### config.mk
export PLATFORM = ihp-sg13g2
export DESIGN_NAME = sram_rw_port_arbiter
export DESIGN_NICKNAME = d
export VERILOG_FILES = /design/src/rtl/sram_rw_port_arbiter.sv
export SDC_FILE = /design/constraint.sdc
export NUM_CORES = 1
export LEC_CHECK = 0
export BUFFER_PORTS_ARGS = -buffer_cell sg13g2_buf_2
export CAP_MARGIN = 10
export CELL_PAD_IN_SITES_DETAIL_PLACEMENT = 2
export CELL_PAD_IN_SITES_GLOBAL_PLACEMENT = 2
export CORE_ASPECT_RATIO = 0.7
export CORE_MARGIN = 20
export CORE_UTILIZATION = 29
export CTS_BUF_LIST = sg13g2_buf_4 sg13g2_buf_8
export DETAILED_ROUTE_END_ITERATION = 12
export GPL_ROUTABILITY_DRIVEN = 0
export MAX_ROUTING_LAYER = Metal4
export PLACE_DENSITY_LB_ADDON = 0.1
export SETUP_SLACK_MARGIN = 0.1
export SYNTH_ARGS = -nofsm -noshare
export SYNTH_HDL_FRONTEND = slang
export SYNTH_SLANG_ARGS = --single-unit
### constraint.sdc
create_clock -name clock -period 1.3 [get_ports clock]
set_clock_uncertainty 0.2 [all_clocks]
set_input_delay 0.195 -clock clock [delete_from_list [all_inputs] [get_ports clock]]
set_output_delay 0.195 -clock clock [all_outputs]
set_load 0.1 [all_outputs]
### src/rtl/sram_rw_port_arbiter.sv
// Shares one single-port masked SRAM (RW0_* macro interface) between a read and a write requester.
// Clears the array with a sweep after reset or flush, then round-robins contended accesses.
module sram_rw_port_arbiter #(
    parameter int                DEPTH    = 64,
    parameter int                ADDR_W   = 6,
    parameter int                DATA_W   = 6,
    parameter logic [DATA_W-1:0] INIT_VAL = '0
) (
    input  logic              clock,
    input  logic              reset,
    input  logic              flush,
    output logic              init_busy,
    input  logic              rd_valid,
    output logic              rd_ready,
    input  logic [ADDR_W-1:0] rd_addr,
    output logic              rd_resp_valid,
    output logic [DATA_W-1:0] rd_resp_data,
    input  logic              wr_valid,
    output logic              wr_ready,
    input  logic [ADDR_W-1:0] wr_addr,
    input  logic [DATA_W-1:0] wr_data,
    output logic              RW0_clk,
    output logic [ADDR_W-1:0] RW0_addr,
    output logic              RW0_en,
    output logic              RW0_wmode,
    output logic              RW0_wmask,
    output logic [DATA_W-1:0] RW0_wdata,
    input  logic [DATA_W-1:0] RW0_rdata
);

    // Handshake: a request is transferred in any cycle where valid and ready are both high;
    // ready is combinational from valid, state, flush and reset, and the requester may hold valid
    // until it sees ready. The read response has no backpressure and appears one cycle later.

    typedef enum logic {
        ST_INIT = 1'b0,
        ST_RUN  = 1'b1
    } state_t;

    localparam logic [ADDR_W-1:0] LAST_ADDR = ADDR_W'(DEPTH - 1);

    state_t            state;
    logic [ADDR_W-1:0] init_cnt;
    logic              prefer_wr;
    logic              resp_pending;
    logic [DATA_W-1:0] resp_data_q;

    logic run_ok;
    logic grant_wr;
    logic grant_rd;

    assign run_ok   = (state == ST_RUN) && !flush && !reset;
    assign grant_wr = run_ok && wr_valid && (!rd_valid || prefer_wr);
    assign grant_rd = run_ok && rd_valid && (!wr_valid || !prefer_wr);

    assign rd_ready  = grant_rd;
    assign wr_ready  = grant_wr;
    assign init_busy = (state == ST_INIT);
    assign RW0_clk   = clock;
    assign RW0_wmask = 1'b1;

    // A read still in flight when reset arrives is dropped rather than reported.
    assign rd_resp_valid = resp_pending && !reset;
    assign rd_resp_data  = rd_resp_valid ? RW0_rdata : resp_data_q;

    always_comb begin
        RW0_en    = 1'b0;
        RW0_wmode = 1'b0;
        RW0_addr  = '0;
        RW0_wdata = '0;
        if (state == ST_INIT) begin
            RW0_en    = 1'b1;
            RW0_wmode = 1'b1;
            RW0_addr  = init_cnt;
            RW0_wdata = INIT_VAL;
        end else if (grant_wr) begin
            RW0_en    = 1'b1;
            RW0_wmode = 1'b1;
            RW0_addr  = wr_addr;
            RW0_wdata = wr_data;
        end else if (grant_rd) begin
            RW0_en    = 1'b1;
            RW0_addr  = rd_addr;
        end
    end

    always_ff @(posedge clock) begin
        if (reset) begin
            state        <= ST_INIT;
            init_cnt     <= '0;
            prefer_wr    <= 1'b1;
            resp_pending <= 1'b0;
            resp_data_q  <= '0;
        end else begin
            resp_pending <= grant_rd;
            if (resp_pending) begin
                resp_data_q <= RW0_rdata;
            end
            // Pointer moves only when both sides competed; it then names the loser.
            if (rd_valid && wr_valid && (grant_rd || grant_wr)) begin
                prefer_wr <= grant_rd;
            end
            case (state)
                ST_INIT: begin
                    if (flush) begin
                        init_cnt <= '0;
                    end else if (init_cnt == LAST_ADDR) begin
                        init_cnt <= '0;
                        state    <= ST_RUN;
                    end else begin
                        init_cnt <= init_cnt + 1'b1;
                    end
                end
                ST_RUN: begin
                    if (flush) begin
                        init_cnt <= '0;
                        state    <= ST_INIT;
                    end
                end
                default: begin
                    state    <= ST_INIT;
                    init_cnt <= '0;
                end
            endcase
        end
    end

endmodule

* Yosys cells after proc, flatten, opt, wreduce, memory -nomap -nowiden *
Cells that the tools add are included.
W data, S select, Z words.

word-level totals
  word-level logic and storage cells = 45
  output and inout port bits = 26
  input port bits = 29
  flip-flop bits (word level) = 15

cells by class
  multiplexer cells = 19
  add/sub/neg operators = 1
  equal/unequal tests = 2
  reductions and logical operators = 17
  bitwise operators = 1

operator list
  cell                   number
  $mux W6                9
  $pmux W6 S2            1
  $logic_and A1 B1 Y1    9
  $mux W1                8
  $add A6 B1 Y6 const B  1
  $eq A6 B6 Y1 const B   1
  $logic_not A1 Y1       5
  $logic_or A1 B1 Y1     3
  $ne A2 B2 Y1 const B   1
  $pmux W1 S2            1
  $not A1 Y1             1

* Depth between registers and ports, before layout *
Gate-level depths: netlist of run 1.

  depth in word-level cells = 8
  gate-level depth with buffers = 5
  mapped depth without buffers = 3

==> results.cfg, run 1 <==
[layout]
instances_no_fill = 213
fin_nets = 243
n_antenna_cell = 0
final_common_cell = buf_2
drive_gt1_share_pct = 46.0
layout_common_cells = buf_2 (31), buf_16 (24), tiehi (16)
area_growth_pct = 101

[power]
p_total_uw = 1380
leakage_uw = 0.178
powerDensity_nw_per_um2 = 368
peakVddDrop_v = 0.00429

[floorplanning]
rows = 16
tapCellCount = 0
die_w_um = 136
design.core.area_um2 = 5750
fp.dieArea_um2 = 14500
die_height_um = 107
io_pins = 55
start_util_pct = 32.3

[global_routing]
grt_util_all_layers_pct = 11.7
overflow = 0
antenna_found_initial = 0
grt_pass1_vias = 1364
grt_max_degree = 9
grt_pass1_wl_um = 12100

[synthesis]
ys_ff_latch = 15
synth_warnings = 1
synth_area_um2 = 1860
syn_avg_cell_area_um2 = 15.6
ys_seq_area_share_pct = 39.6
syn_inst = 119
ys_types = 25

[route]
drc_errors = 0
firstDrtPassIters = 4
metal4RoutedLength_um = 173
wl_metal2_um = 4990
wl_um = 8590
via_per_inst = 5.98
drtIter0Drc = 80
highest_layer = Metal4
avgRoutedWirePerCell_um = 40.3
vias = 1273
ant_nets = 0
dr_wl_metal3_um = 3430

[timing]
fin_crit_sh_pct = 114
rsz0062_at_grt = true
fin_setup_tns_ps = -3220
finalCriticalPeriod_ps = 1490
slew_headroom_pct = 91.3
fmax_mhz = 673
setup_ws_ps = -187
whs_ps = 18.6
tightest_slew_ps = 219
drv_fanout = 0
drv_slew = 0
hold_viol = 0
setup_viol = 22

[critical_path]
critPathKind = reg2out
crit_required_ps = 900
critical_path.max_stage_delay_ps = 200
cp_cell_sequence = and2_2 -> and3_1 -> buf_8 -> and2_2 -> buf_16
path_common_cell = and2_2
timing.critical_path.arrival_ps = 1090
r2r_slack_ps = 180
rr_startpoint = state
cp-end-kind = primary output
r2r-end = init_cnt[3]
worstPathMaxFanout = 8
worst_r2r_path_depth = 5
cp-start-kind = flop
crit_path_top_delay_cell = dfrbpq_2

[place]
port_buffers = 53
dp_hpwl_um = 5480
placed_cells = 189

[clocking]
cts_tree = done
cts.reportedPaths.clkPinSlew_ps = 40
clk_latency_ps = 260

[worst_hold_path]
min_path_type = in2reg
hp-start = flush
holdPathStages = 3
hold_end = init_cnt[5]

[run_status]
status = finished, violations left
failed_checks = negative setup slack

[job]
drv_cap = 0
-- final cells by class --
cell class | count | area, um^2
Fill cell | 304 | 2010
Timing Repair Buffer | 79 | 1710
Multi-Input combinational cell | 92 | 983
Sequential cell | 15 | 738
Clock buffer | 9 | 171
Tie cell | 16 | 116
Inverter | 1 | 10.9
Clock inverter | 1 | 5.44
-- where the power goes --
group          total, uW  internal [uW]  switching [uW]
combinational        109           51.7            57.5
clock                643            369             273
sequential           625            623            2.14
total               1380           1040             333
-- worst max path at each step --
stage / from / endpoint / slack (ps) / depth (start not counted)
5_1_grt: state / RW0_wdata[4] / -240 / 5
2_1_floorplan: state / RW0_addr[0] / -210 / 5
4_1_cts: state / RW0_wdata[0] / -160 / 5
3_3_place_gp: reset / RW0_addr[0] / -40 / 6
3_5_place_dp: reset / RW0_addr[0] / -70 / 6
6_report: state / RW0_wdata[3] / -190 / 5
-- per-layer routing --
metal	track usage (%)	up-vias
Metal5	-	-
Metal4	0.234	0
Metal3	12.0	27
Metal2	22.7	650
Metal1	-	596
-- cells in the mapped netlist --
library cell	n	area share, %
and3_1	4	2.7
inv_1	1	0.29
or3_2	1	0.78
nor2_1	2	0.78
nand3_1	6	2.9
nand2_1	14	5.5
mux2_1	6	5.9
nand2b_1	11	5.4
nand4_1	13	7.6
and2_1	9	4.4
or2_2	1	0.59
a21oi_1	9	4.4
o21ai_1	5	2.4
buf_8	3	3.8
buf_2	2	0.98
nand3b_1	2	1.4
buf_16	1	2.4
buf_1	4	1.6
or3_1	4	2.7
xor2_1	2	1.6
nor2b_1	1	0.49
tiehi	1	0.39
nor2_2	1	0.59
dfrbpq_1	15	40
nand2b_2	1	0.78
-- flip-flops by register name, indices dropped and copies added (netlist names) --
| name | flops |
|---|---|
| resp_data_q | 6 |
| state | 1 |
| prefer_wr | 1 |
| resp_pending | 1 |
| init_cnt | 6 |
-- worst max-delay path: cells and delay by family (launching register included) --
family | cells | cell delay (ps)
and+or+nand+nor | 3 | 420
buffers and inverters | 2 | 200
DFF | 1 | 200
-- per-stage QoR --
stage	cell area, um^2	utilization (%)	setup slack [ps]
2_1_floorplan	2030	-	-215
3_3_place_gp	3270	56.9	-38.6
3_5_place_dp	3270	56.9	-69.8
4_1_cts	3690	64.1	-160
5_1_grt	3740	65.1	-241
6_report	3740	65.1	-187
-- what timing repair did --
item | in CTS | in global routing
gates resized for setup | 15 | 6
setup buffers | 7 | 1
endpoints found under the hold margin | 7 | 0
pin swaps | 10 | 11
endpoints found under the setup margin | 25 | 27
hold buffers | 7 | 0
-- cells by family (layout without fill, tap and decap cells) --
logic type / Yosys count / after routing / synth area share [%]
AOI/OAI and AO/OA: 14 / 14 / 6.84
xor gates and xnor gates: 2 / 2 / 1.56
buffers and inverters: 11 / 90 / 9.09
DFF: 15 / 15 / 39.6
muxes: 6 / 6 / 5.87
other: 1 / 16 / 0.391
and+or+nand+nor: 70 / 70 / 36.7
(Power assumes the default switching activity.)
==> inputs of run 2 (changes only) <==
- PLACE_DENSITY: unset -> 0.82
- PLACE_DENSITY_LB_ADDON: 0.1 -> unset
==> run 2 against run 1 <==
Against the previous run: the flow still finishes with violations (negative setup slack); maximum frequency fell by 8.2%; core utilization rose by 2.0 points; flip-flop and latch count did not move; register-to-register slack got worse by 110 ps; design area rose by 3.1%; global-route usage rose by 1.4 points; hold slack improved by 54 ps; via count rose by 15%; first-iteration DRC count rose by 110%; cell count rose by 3.8%.
==> results.cfg, run 2 (synthesis gave the netlist of run 1 again) <==
[run_status]
status = finished, violations left
failed_checks = negative setup slack

[critical_path]
crit_required_ps = 900
critical_path.max_stage_delay_ps = 230
critPathKind = reg2out
cp-end-kind = primary output
cp-start-kind = flop
worstPathMaxFanout = 5
r2r-end = init_cnt[3]
crit_path_top_delay_cell = dfrbpq_2
cp_cell_sequence = and2_2 -> buf_8 -> nand4_1 -> nand3_1 -> buf_16
r2r_slack_ps = 70
rr_startpoint = state
worst_r2r_path_depth = 5
timing.critical_path.arrival_ps = 1220

[power]
power_switching_uw = 377
peakVddDrop_v = 0.00723
p_seq_share_pct = 43.8
p_int_uw = 1050
p_sw_share_pct = 26.5
power_frac_clock_pct = 47.5
p_comb_share_pct = 8.7
leakage_uw = 0.174
powerDensity_nw_per_um2 = 370

[place]
dp_slack_ps = -48.1
dp_hpwl_um = 6050
port_buffers = 53
dpl_cell_area_um2 = 3300

[global_routing]
overflow = 0
antenna_found_initial = 0
grt_util_all_layers_pct = 13.1
grt_pass1_vias = 1513
grt_max_degree = 9
grt_pass1_wl_um = 13700

[layout]
layout_common_cells = buf_2 (31), buf_16 (24), tiehi (16)
largestRegisters = init_cnt: 6 flops, resp_data_q: 6 flops
final_common_cell = buf_2
drive_gt1_share_pct = 47.1
fin_nets = 251
area_growth_pct = 108
postLayoutCellArea_um2 = 3860
n_antenna_cell = 0

[route]
via_per_inst = 6.61
ant_nets = 0
wl_um = 10300
drc_errors = 0
vias = 1461
avgRoutedWirePerCell_um = 46.5
drtIter0Drc = 166
firstDrtPassIters = 4

[timing]
rsz0062_at_grt = true
drv_fanout = 0
slew_headroom_pct = 91.8
fin_crit_sh_pct = 125
finalCriticalPeriod_ps = 1620
setup_viol = 22
tightest_slew_ps = 206
setup_ws_ps = -320
drv_slew = 0
hold_viol = 0
fmax_mhz = 617

[floorplanning]
fp.dieArea_um2 = 14500
die_w_um = 136
design.core.area_um2 = 5750
io_pins = 55
rows = 16
start_util_pct = 32.3
die_height_um = 107
tapCellCount = 0

[worst_hold_path]
hold_end = resp_pending
holdPathStages = 4
min_path_type = in2reg
hp-start = flush

[clocking]
clk_latency_ps = 280
cts.reportedPaths.clkPinSlew_ps = 40
cts_tree = done

[job]
drv_cap = 0
## run 2: cell types whose count changed in the layout (fill, tap and decap cells not counted), sizes merged
cell / delta
dlygate4sd3: -1
buf: +9
## run 2: worst max path at each step
stage / from / end / slack, ps / cells past startpoint
finish: state / RW0_addr[2] / -320 / 5
global route: state / RW0_addr[2] / -380 / 5
CTS: state / RW0_addr[3] / -220 / 5
detailed placement: flush / rd_ready / -50 / 6
global placement: rd_valid / RW0_wmode / 40 / 6
floorplan: state / RW0_addr[0] / -210 / 5
## run 2: cell type report
type / count / area (um^2)
Clock buffer: 9 / 171
Multi-Input combinational cell: 92 / 983
Timing Repair Buffer: 87 / 1830
Clock inverter: 1 / 5.44
Tie cell: 16 / 116
Inverter: 1 / 10.9
Fill cell: 299 / 1890
Sequential cell: 15 / 740
## run 2: power by group through the flow
stage / logic, uW / registers (uW) / clock network, uW
4_1_cts: 107 / 625 / 662
5_1_grt: 130 / 624 / 711
3_3_place_gp: 90.7 / 631 / 127
3_5_place_dp: 95.9 / 632 / 127
2_1_floorplan: 43.8 / 631 / 142
6_report: 124 / 625 / 676
## run 2: timing repair
action / 4_1_cts / 5_1_grt
setup buffers: 11 / 2
gates cloned: 0 / 0
gates resized for setup: 16 / 13
hold endpoints to repair: 6 / 0
pin swaps: 16 / 7
hold buffers: 6 / 0
endpoints found under the setup margin: 26 / 29
## run 2: worst max-delay path, delay by kind of cell, from the launching register on
family | cells | cell delay (ps)
simple gates | 3 | 480
buf+inv | 2 | 240
flops | 1 | 230
## run 2: stage by stage
step	TNS [ps]	std cells	hold WS, ps	util, %	power (uW)
after floorplan	-1600	134	77.0	-	816
after global placement	0	193	92.6	57.4	849
after detailed placement	-445	193	110	57.4	855
after CTS	-3270	219	63.9	65.0	1390
after global routing	-5330	221	72.1	67.1	1460
final	-4040	221	72.2	67.1	1420
## run 2: layer usage
metal   part of all wire [%]  GRT usage (%)  routed length [um]  vias up
Metal1                     -              -                   -      615
Metal2                    57           27.7                5850      765
Metal3                    36           11.8                3670       81
Metal4                   7.4          0.301                 765        0
Metal5                     0              -                   0        -
